--- src/rtl/alarm_ring_pkg.sv ---
// Shared definitions for the alarm ring block: time field width and FSM state encodings.
package alarm_ring_pkg;

    localparam int unsigned TIME_W = 6;
    localparam int unsigned ST_W   = 2;

    typedef enum logic [ST_W-1:0] {
        ST_IDLE   = 2'd0,
        ST_RING   = 2'd1,
        ST_SNOOZE = 2'd2
    } state_e;

endpackage

--- src/rtl/alarm_ring_tick_cnt.sv ---
// Seconds counter with synchronous clear, increment on tick and a terminal flag
// that fires on the tick that would take the count to limit.
module tick_cnt #(
    parameter int unsigned CNT_W = 9
) (
    input  logic             clock,
    input  logic             reset,
    input  logic             clear,
    input  logic             tick,
    input  logic [CNT_W-1:0] limit,
    output logic             done_c
);

    logic [CNT_W-1:0] count;

    assign done_c = tick & (count == (limit - CNT_W'(1)));

    always_ff @(posedge clock) begin
        if (reset) begin
            count <= '0;
        end else if (clear) begin
            count <= '0;
        end else if (tick) begin
            count <= count + CNT_W'(1);
        end
    end

endmodule

--- src/rtl/alarm_ring.sv ---
// Alarm comparator, edge detect and ring FSM driving the buzzer pin.
// Optional snooze support is compiled in with `define ALARM_SNOOZE_EN.
module alarm_ring
    import alarm_ring_pkg::*;
#(
    parameter int unsigned RING_SECS   = 60,
`ifdef ALARM_SNOOZE_EN
    parameter int unsigned SNOOZE_SECS = 300,
    parameter int unsigned MAX_SNOOZE  = 3,
`endif
    parameter int unsigned CNT_W       = 9
) (
    input  logic              clock,
    input  logic              reset,
    input  logic              tick_1hz,
    input  logic              alarm_en,
    input  logic              stop_key,
`ifdef ALARM_SNOOZE_EN
    input  logic              snooze_key,
`endif
    input  logic [TIME_W-1:0] cur_hour,
    input  logic [TIME_W-1:0] cur_minute,
    input  logic [TIME_W-1:0] cur_second,
    input  logic [TIME_W-1:0] alm_hour,
    input  logic [TIME_W-1:0] alm_minute,
    input  logic [TIME_W-1:0] alm_second,
    output logic              ringing,
    output logic              buzzer
);

`ifdef ALARM_SNOOZE_EN
    localparam int unsigned SNZ_W = $clog2(MAX_SNOOZE + 1);
    logic [SNZ_W-1:0] snz_cnt;
    logic [SNZ_W-1:0] snz_next;
`endif

    state_e           state;
    state_e           next_state;
    logic             phase;
    logic             next_phase;
    logic             match;
    logic             match_q;
    logic             trigger;
    logic             cnt_clear;
    logic             cnt_done;
    logic [CNT_W-1:0] cnt_limit;

    assign match   = alarm_en & (cur_hour == alm_hour) & (cur_minute == alm_minute)
                   & (cur_second == alm_second);
    assign trigger = match & ~match_q;

    // Counter is held clear in IDLE and restarts on every state change.
    assign cnt_clear = (state == ST_IDLE) | (next_state != state);

`ifdef ALARM_SNOOZE_EN
    assign cnt_limit = (state == ST_SNOOZE) ? CNT_W'(SNOOZE_SECS) : CNT_W'(RING_SECS);
`else
    assign cnt_limit = CNT_W'(RING_SECS);
`endif

    tick_cnt #(
        .CNT_W (CNT_W)
    ) u_tick_cnt (
        .clock  (clock),
        .reset  (reset),
        .clear  (cnt_clear),
        .tick   (tick_1hz),
        .limit  (cnt_limit),
        .done_c (cnt_done)
    );

    always_comb begin
        next_state = state;
        next_phase = phase;
`ifdef ALARM_SNOOZE_EN
        snz_next   = snz_cnt;
`endif
        case (state)
            ST_IDLE: begin
                if (trigger) begin
                    next_state = ST_RING;
                    next_phase = 1'b1;
                end
            end
            ST_RING: begin
                if (stop_key) begin
                    next_state = ST_IDLE;
`ifdef ALARM_SNOOZE_EN
                end else if (snooze_key && (snz_cnt < SNZ_W'(MAX_SNOOZE))) begin
                    next_state = ST_SNOOZE;
                    snz_next   = snz_cnt + SNZ_W'(1);
`endif
                end else if (cnt_done) begin
                    next_state = ST_IDLE;
                end else if (tick_1hz) begin
                    next_phase = ~phase;
                end
            end
`ifdef ALARM_SNOOZE_EN
            ST_SNOOZE: begin
                if (stop_key) begin
                    next_state = ST_IDLE;
                end else if (cnt_done) begin
                    next_state = ST_RING;
                    next_phase = 1'b1;
                end
            end
`endif
            default: next_state = ST_IDLE;
        endcase
        // Disarming wins over every other event.
        if (!alarm_en) begin
            next_state = ST_IDLE;
        end
`ifdef ALARM_SNOOZE_EN
        if (next_state == ST_IDLE) begin
            snz_next = '0;
        end
`endif
    end

    always_ff @(posedge clock) begin
        if (reset) begin
            state   <= ST_IDLE;
            phase   <= 1'b0;
            match_q <= 1'b0;
            ringing <= 1'b0;
            buzzer  <= 1'b0;
`ifdef ALARM_SNOOZE_EN
            snz_cnt <= '0;
`endif
        end else begin
            state   <= next_state;
            phase   <= next_phase;
            match_q <= match;
            ringing <= (next_state == ST_RING);
            buzzer  <= (next_state == ST_RING) & next_phase;
`ifdef ALARM_SNOOZE_EN
            snz_cnt <= snz_next;
`endif
        end
    end

endmodule

--- config.mk ---
export PLATFORM = asap7
export DESIGN_NAME = alarm_ring
export DESIGN_NICKNAME = d
export VERILOG_FILES = /design/src/rtl/alarm_ring_pkg.sv /design/src/rtl/alarm_ring_tick_cnt.sv /design/src/rtl/alarm_ring.sv
export SDC_FILE = /design/constraint.sdc
export NUM_CORES = 1
export LEC_CHECK = 0
export ABC_AREA = 1
export ABC_CLOCK_PERIOD_IN_PS = 426
export BUFFER_PORTS_ARGS = -buffer_cell BUFx2_ASAP7_75t_R
export CAP_MARGIN = 10
export CORE_ASPECT_RATIO = 0.6
export CORE_UTILIZATION = 52
export CORNER = WC
export DETAILED_ROUTE_END_ITERATION = 16
export PLACE_DENSITY = 0.81
export SLEW_MARGIN = 20
export SYNTH_ARGS = -nofsm -noshare
export SYNTH_HDL_FRONTEND = slang
export SYNTH_SLANG_ARGS = --single-unit
--- constraint.sdc ---
# times in ps, capacitances in fF
create_clock -name clock -period 426 [get_ports clock]
set_input_delay 42.6 -clock clock [delete_from_list [all_inputs] [get_ports clock]]
set_output_delay 42.6 -clock clock [all_outputs]
set_load 5 [all_outputs]
==> impl_metrics.ini, run 1 <==
[run_status]
status = complete, no violations

[drt]
drtIter0Drc = 14
first_pass_iters = 2
ant_nets = 0
wl_per_cell_um = 1.435
m2_length_um = 111
num_vias = 1149
drc = 0
post_drt_via_cell_ratio = 5.498
wirelength_um = 300
m4_length_um = 25
wl_m3_um = 136
top_layer_used = M5

[cts]
htreeDepth = 1
post-cts-setup-buffer-count = 0
cts_tree = done
ctsRootBufferMaster = BUFx2
cts.sinks = 13
holdBufCountCts = 0
clock_path_buffers = 2
path_clk_slew_ps = 38
worstSkewPairLatency_ps = 62
cts_buffers = 3
ctsResizeCount = 0

[logic_synthesis]
synth.largest_area_cell = DFFHQNx1
synth_cell_types = 29
synth_area_leaders = DFFHQNx1, NOR3x2, INVx1, AOI22x1, XOR2x2
syn_avg_cell_area_sq_um = 0.1321
yosysMostFrequentCell = INVx1
yosysSeqAreaShare_pct = 21.42
ys_ff_latch = 13
syn_area_sq_um = 17.70
synth_common_cells = INVx1, DFFHQNx1
synth-main-ff-cell = DFFHQNx1
yosysWarnings = 1
async_flop_share_pct = 0
post-synth-top-area-fraction_pct = 21.42
syn_nets = 175
synthCells = 134

[global_route]
grt_pass1_wl_um = 531
grt_pass1_vias = 1296
grt_max_degree = 12
gr-usage-all-layers_pct = 6.878
grt-ovfl-total = 0

[power_and_ir_drop]
cellLeakagePower_uw = 0.2174
ir_worst_vdd_v = 0.001109
p_total_uw = 60.52
p_per_area_mw_per_mm2 = 2810

[timing]
finalMaxSlewViolations = 0
skew_ps = 4.884
max_freq_mhz = 2622
tightest_slew_ps = 170.2
period_share_pct = 89.53
hold_violations = 0
rsz0062_at_grt = false
fin_setup_tns_ps = 0
timing.slew.headroom_pct = 46.80
period_needed_ps = 381.4
finalSetupViolations = 0

[job]
max-cap-violations = 0

[layout]
multi_input_area_sq_um = 11.77
layout.nets = 219
fillers = 169
ff_latch_area_sq_um = 3.791
drive_gt1_share_pct = 44.63
area_growth_syn_to_layout_pct = 21.66
num_antenna_cells = 0
final_cells = 209

[die]
initial_core_util_pct = 54.59
num_rows = 16
dieWidth_um = 9.532
die_y_um = 6.519
core_area_sq_um = 32.43
ioPinCount = 43
die_area_sq_um = 62.14

[placed_design]
hpwl_um = 265.2
port_buffers = 42
dp_cells = 205
gp_congestion = 0.5389

[critical_path]
r2r_start = u_tick_cnt.count[0]
end_kind = flip-flop
path_class = flip-flop to flip-flop
r2r.worst_path.cells = 7
required_ps = 466
critPathLaunchType = flip-flop
crit_arrival_ps = 421
r2r_slack_ps = 45
cp_max_fo = 4
regToRegEndpoint = u_tick_cnt.count[6]

[min_path]
hold_end = state[0]
hold_depth = 2
hold_start = reset
hp-class = input pin to flip-flop
## metal layers
metal / vias up / GRT usage, %
M6: 0 / 0
M4: 34 / 3.024
M3: 57 / 13.28
M1: 484 / -
M5: 0 / 3.863
M2: 574 / 13.74
M7: - / 0
## state kept, by name (all words and copies together) (netlist names)
signal,flops
u_tick_cnt.count,9
buzzer,1
match_q,1
phase,1
state,1
## power breakdown
part           switching, uW  total (uW)  internal [uW]  leakage [uW]
logic                   7.64        15.6           7.80         0.181
registers          0.0000468        28.3           28.3        0.0325
clock network           9.17        16.6           7.40       0.00377
## through the flow
step	hold slack, ps	instance area [sq um]	setup slack [ps]	utilization, %
3_5_place_dp	87.86	21.24	46.76	65.51
5_1_grt	13.18	21.53	32.64	66.41
3_3_place_gp	87.36	21.24	54.98	65.51
4_1_cts	15.20	21.53	42.43	66.41
6_report	14.95	21.53	44.60	66.41
2_1_floorplan	56.07	17.70	59.83	-
## cells in the final DEF, fill, tap and decap left out, drive strengths merged
| master | n |
|---|---|
| AND2 | 2 |
| AND3 | 7 |
| AND4 | 1 |
| AO21 | 2 |
| AOI21 | 2 |
| AOI211 | 1 |
| AOI22 | 10 |
| BUF | 47 |
| DFFHQN | 13 |
| INV | 35 |
| NAND2 | 11 |
| NAND3 | 2 |
| NOR2 | 12 |
| NOR3 | 12 |
| OA21 | 1 |
| OAI21 | 3 |
| OR2 | 2 |
| XNOR2 | 8 |
| XOR2 | 6 |
## logic make-up after synthesis
group / after synthesis / synth area share (%)
and+or+nand+nor: 49 / 39.37
buffers and inverters: 39 / 12.11
AOI/OAI and AO/OA: 19 / 14.09
DFF: 13 / 21.42
xor gates and xnor gates: 14 / 13.01
## worst max-delay path, cell delays in order, from the launching register on
cell	delay, ps
DFFHQNx1	105
NOR2x2	33
AND3x2	53
AND3x2	49
INVx1	21
OA21x2	37
OR2x2	41
NOR3x2	20
## cell type report
type	count	share of cell area [%]
timing repair buffer	43	14.90
inverter	35	7.177
sequential	13	17.60
tap	32	4.333
clock buffer	4	1.354
multi-input combinational	82	54.64
## worst max-delay path by stage
| stage | from | end | slack (ps) | cells past startpoint |
|---|---|---|---|---|
| after CTS | u_tick_cnt.count[0] | u_tick_cnt.count[6] | 42 | 7 |
| after floorplan | u_tick_cnt.count[0] | u_tick_cnt.count[6] | 60 | 7 |
| after global placement | u_tick_cnt.count[0] | u_tick_cnt.count[6] | 55 | 7 |
| after detailed placement | u_tick_cnt.count[0] | u_tick_cnt.count[6] | 47 | 7 |
| final | u_tick_cnt.count[0] | u_tick_cnt.count[6] | 45 | 7 |
| after global routing | u_tick_cnt.count[0] | u_tick_cnt.count[6] | 33 | 7 |
(Power assumes the default switching activity.)
==> run 2: changes to the inputs <==
--- a/config.mk
+++ b/config.mk
@@ -9,11 +9,15 @@
 export ABC_CLOCK_PERIOD_IN_PS = 426
 export BUFFER_PORTS_ARGS = -buffer_cell BUFx2_ASAP7_75t_R
 export CAP_MARGIN = 10
+export CELL_PAD_IN_SITES_DETAIL_PLACEMENT = 0
+export CELL_PAD_IN_SITES_GLOBAL_PLACEMENT = 1
 export CORE_ASPECT_RATIO = 0.6
-export CORE_UTILIZATION = 52
+export CORE_UTILIZATION = 40
 export CORNER = WC
 export DETAILED_ROUTE_END_ITERATION = 16
-export PLACE_DENSITY = 0.81
+export PLACE_DENSITY_LB_ADDON = 0.1
+export RECOVER_POWER = 25
+export REMOVE_ABC_BUFFERS = 1
 export SLEW_MARGIN = 20
 export SYNTH_ARGS = -nofsm -noshare
 export SYNTH_HDL_FRONTEND = slang
==> impl_metrics.ini, run 2 (same netlist as run 1, synthesis figures left out) <==
[die]
core_area_sq_um = 41.47
die_area_sq_um = 75.72
num_rows = 18
die_y_um = 7.152
initial_core_util_pct = 42.69
dieWidth_um = 10.59
ioPinCount = 43

[power_and_ir_drop]
cellLeakagePower_uw = 0.2174
p_int_uw = 43.49
power.net_switching_uw = 16.64
seqPwrFrac_pct = 46.9
p_total_uw = 60.35
ir_worst_vdd_v = 0.001087
p_per_area_mw_per_mm2 = 2787
pwr-share-comb_pct = 25.6
swShare_pct = 27.58
power_frac_clock_pct = 27.4

[placed_design]
port_buffers = 42
hpwl_um = 265.3
gp_congestion = 0.5049
placed_area_sq_um = 21.36

[critical_path]
critPathLaunchType = flip-flop
critical-path-slowest-cell = DFFHQNx1
crit_family = simple AND/OR/NAND/NOR gates
path_class = flip-flop to flip-flop
r2r_slack_ps = 46
cp_max_fo = 4
required_ps = 466
crit_path_max_incr_delay_ps = 105
cp_common_cell = AND3x2
end_kind = flip-flop
worst-path-buf-inv = 1
crit_arrival_ps = 421
cp_cell_sequence = NOR2x2, AND3x2, AND3x2, INVx1, OA21x2, OR2x2, NOR3x2

[layout]
final_common_cell = BUFx2
design_area_sq_um = 21.65
fillers = 236
multi_input_area_sq_um = 11.77
ff_latch_area_sq_um = 3.791
drive_gt1_share_pct = 44.63
area_growth_syn_to_layout_pct = 22.32
num_antenna_cells = 0
final_cell_mix = BUFx2, INVx1, DFFHQNx1
largest_reg_flops = 9
layout.nets = 219
regMostFlops = u_tick_cnt.count

[timing]
period_share_pct = 89.31
max_freq_mhz = 2628
rsz0062_at_grt = false
timing.slew.headroom_pct = 46.42
skew_ps = 5.495
hold_violations = 0
timing.hold.ws_ps = 15.08
finalMaxSlewViolations = 0
finalSetupViolations = 0
tightest_slew_ps = 171.5
period_needed_ps = 380.5
fin_setup_tns_ps = 0

[global_route]
grt-ovfl-total = 0
grt_max_degree = 12
grt_pass1_wl_um = 520
grt_pass1_vias = 1248
gr-usage-all-layers_pct = 5.444

[cts]
holdBufCountCts = 0
ctsResizeCount = 0
cts_buffers = 3
path_clk_slew_ps = 38
worstSkewPairLatency_ps = 62
clock_path_buffers = 2
cts_tree = done
htreeDepth = 1
cts.sinks = 13
ctsRootBufferMaster = BUFx2
post-cts-setup-buffer-count = 0

[drt]
num_vias = 1147
drc = 0
wl_per_cell_um = 1.404
post_drt_via_cell_ratio = 5.385
ant_nets = 0
first_pass_iters = 2
drtIter0Drc = 2
wirelength_um = 299

[min_path]
hp-class = input pin to flip-flop

[run_status]
status = complete, no violations

[job]
max-cap-violations = 0
[run 2: cell counts in the layout (fill, tap and decap cells not counted)]
No cell type changed its count.
[run 2: layout make-up]
| cell class | instances | share of cell area (%) |
|---|---|---|
| Multi-Input combinational cell | 82 | 54.34 |
| Tap cell | 36 | 4.848 |
| Clock buffer | 4 | 1.347 |
| Sequential cell | 13 | 17.51 |
| Inverter | 35 | 7.138 |
| Timing Repair Buffer | 43 | 14.81 |
[run 2: power by group through the flow]
stage | clock (uW) | combinational (uW) | sequential [uW]
after floorplan | 0 | 7.86 | 29.5
after global placement | 0 | 15.4 | 29.5
after detailed placement | 0 | 15.6 | 29.5
after CTS | 16.9 | 15.6 | 28.3
final | 16.6 | 15.5 | 28.3
after global routing | 17.9 | 16.5 | 28.3
[run 2: worst paths after layout]
check / from / endpoint / cells after the start
worst min register to register: u_tick_cnt.count[1] / u_tick_cnt.count[1] / 2
worst min-delay path: reset / state[0] / 2
worst max register to register: u_tick_cnt.count[0] / u_tick_cnt.count[6] / 7
worst max-delay path: u_tick_cnt.count[0] / u_tick_cnt.count[6] / 7
[run 2: metal layers]
metal / wire (um) / share of wire [%] / global-route usage [%] / up-vias
M7: 0 / 0 / 0 / -
M6: 0 / 0 / 0 / 0
M5: 29 / 9.7 / 3.366 / 0
M4: 26 / 8.7 / 2.585 / 28
M3: 110 / 37 / 8.718 / 60
M2: 132 / 44 / 12.43 / 574
M1: - / - / - / 485
[run 2: stage by stage]
step                      worst slack, ps  util, %  std cells
after global placement              52.48    51.51        209
after floorplan                    -56.80        -        130
final                               45.53    52.22        213
after CTS                           42.95    52.22        213
after detailed placement            48.06    51.51        209
after global routing                31.98    52.22        213
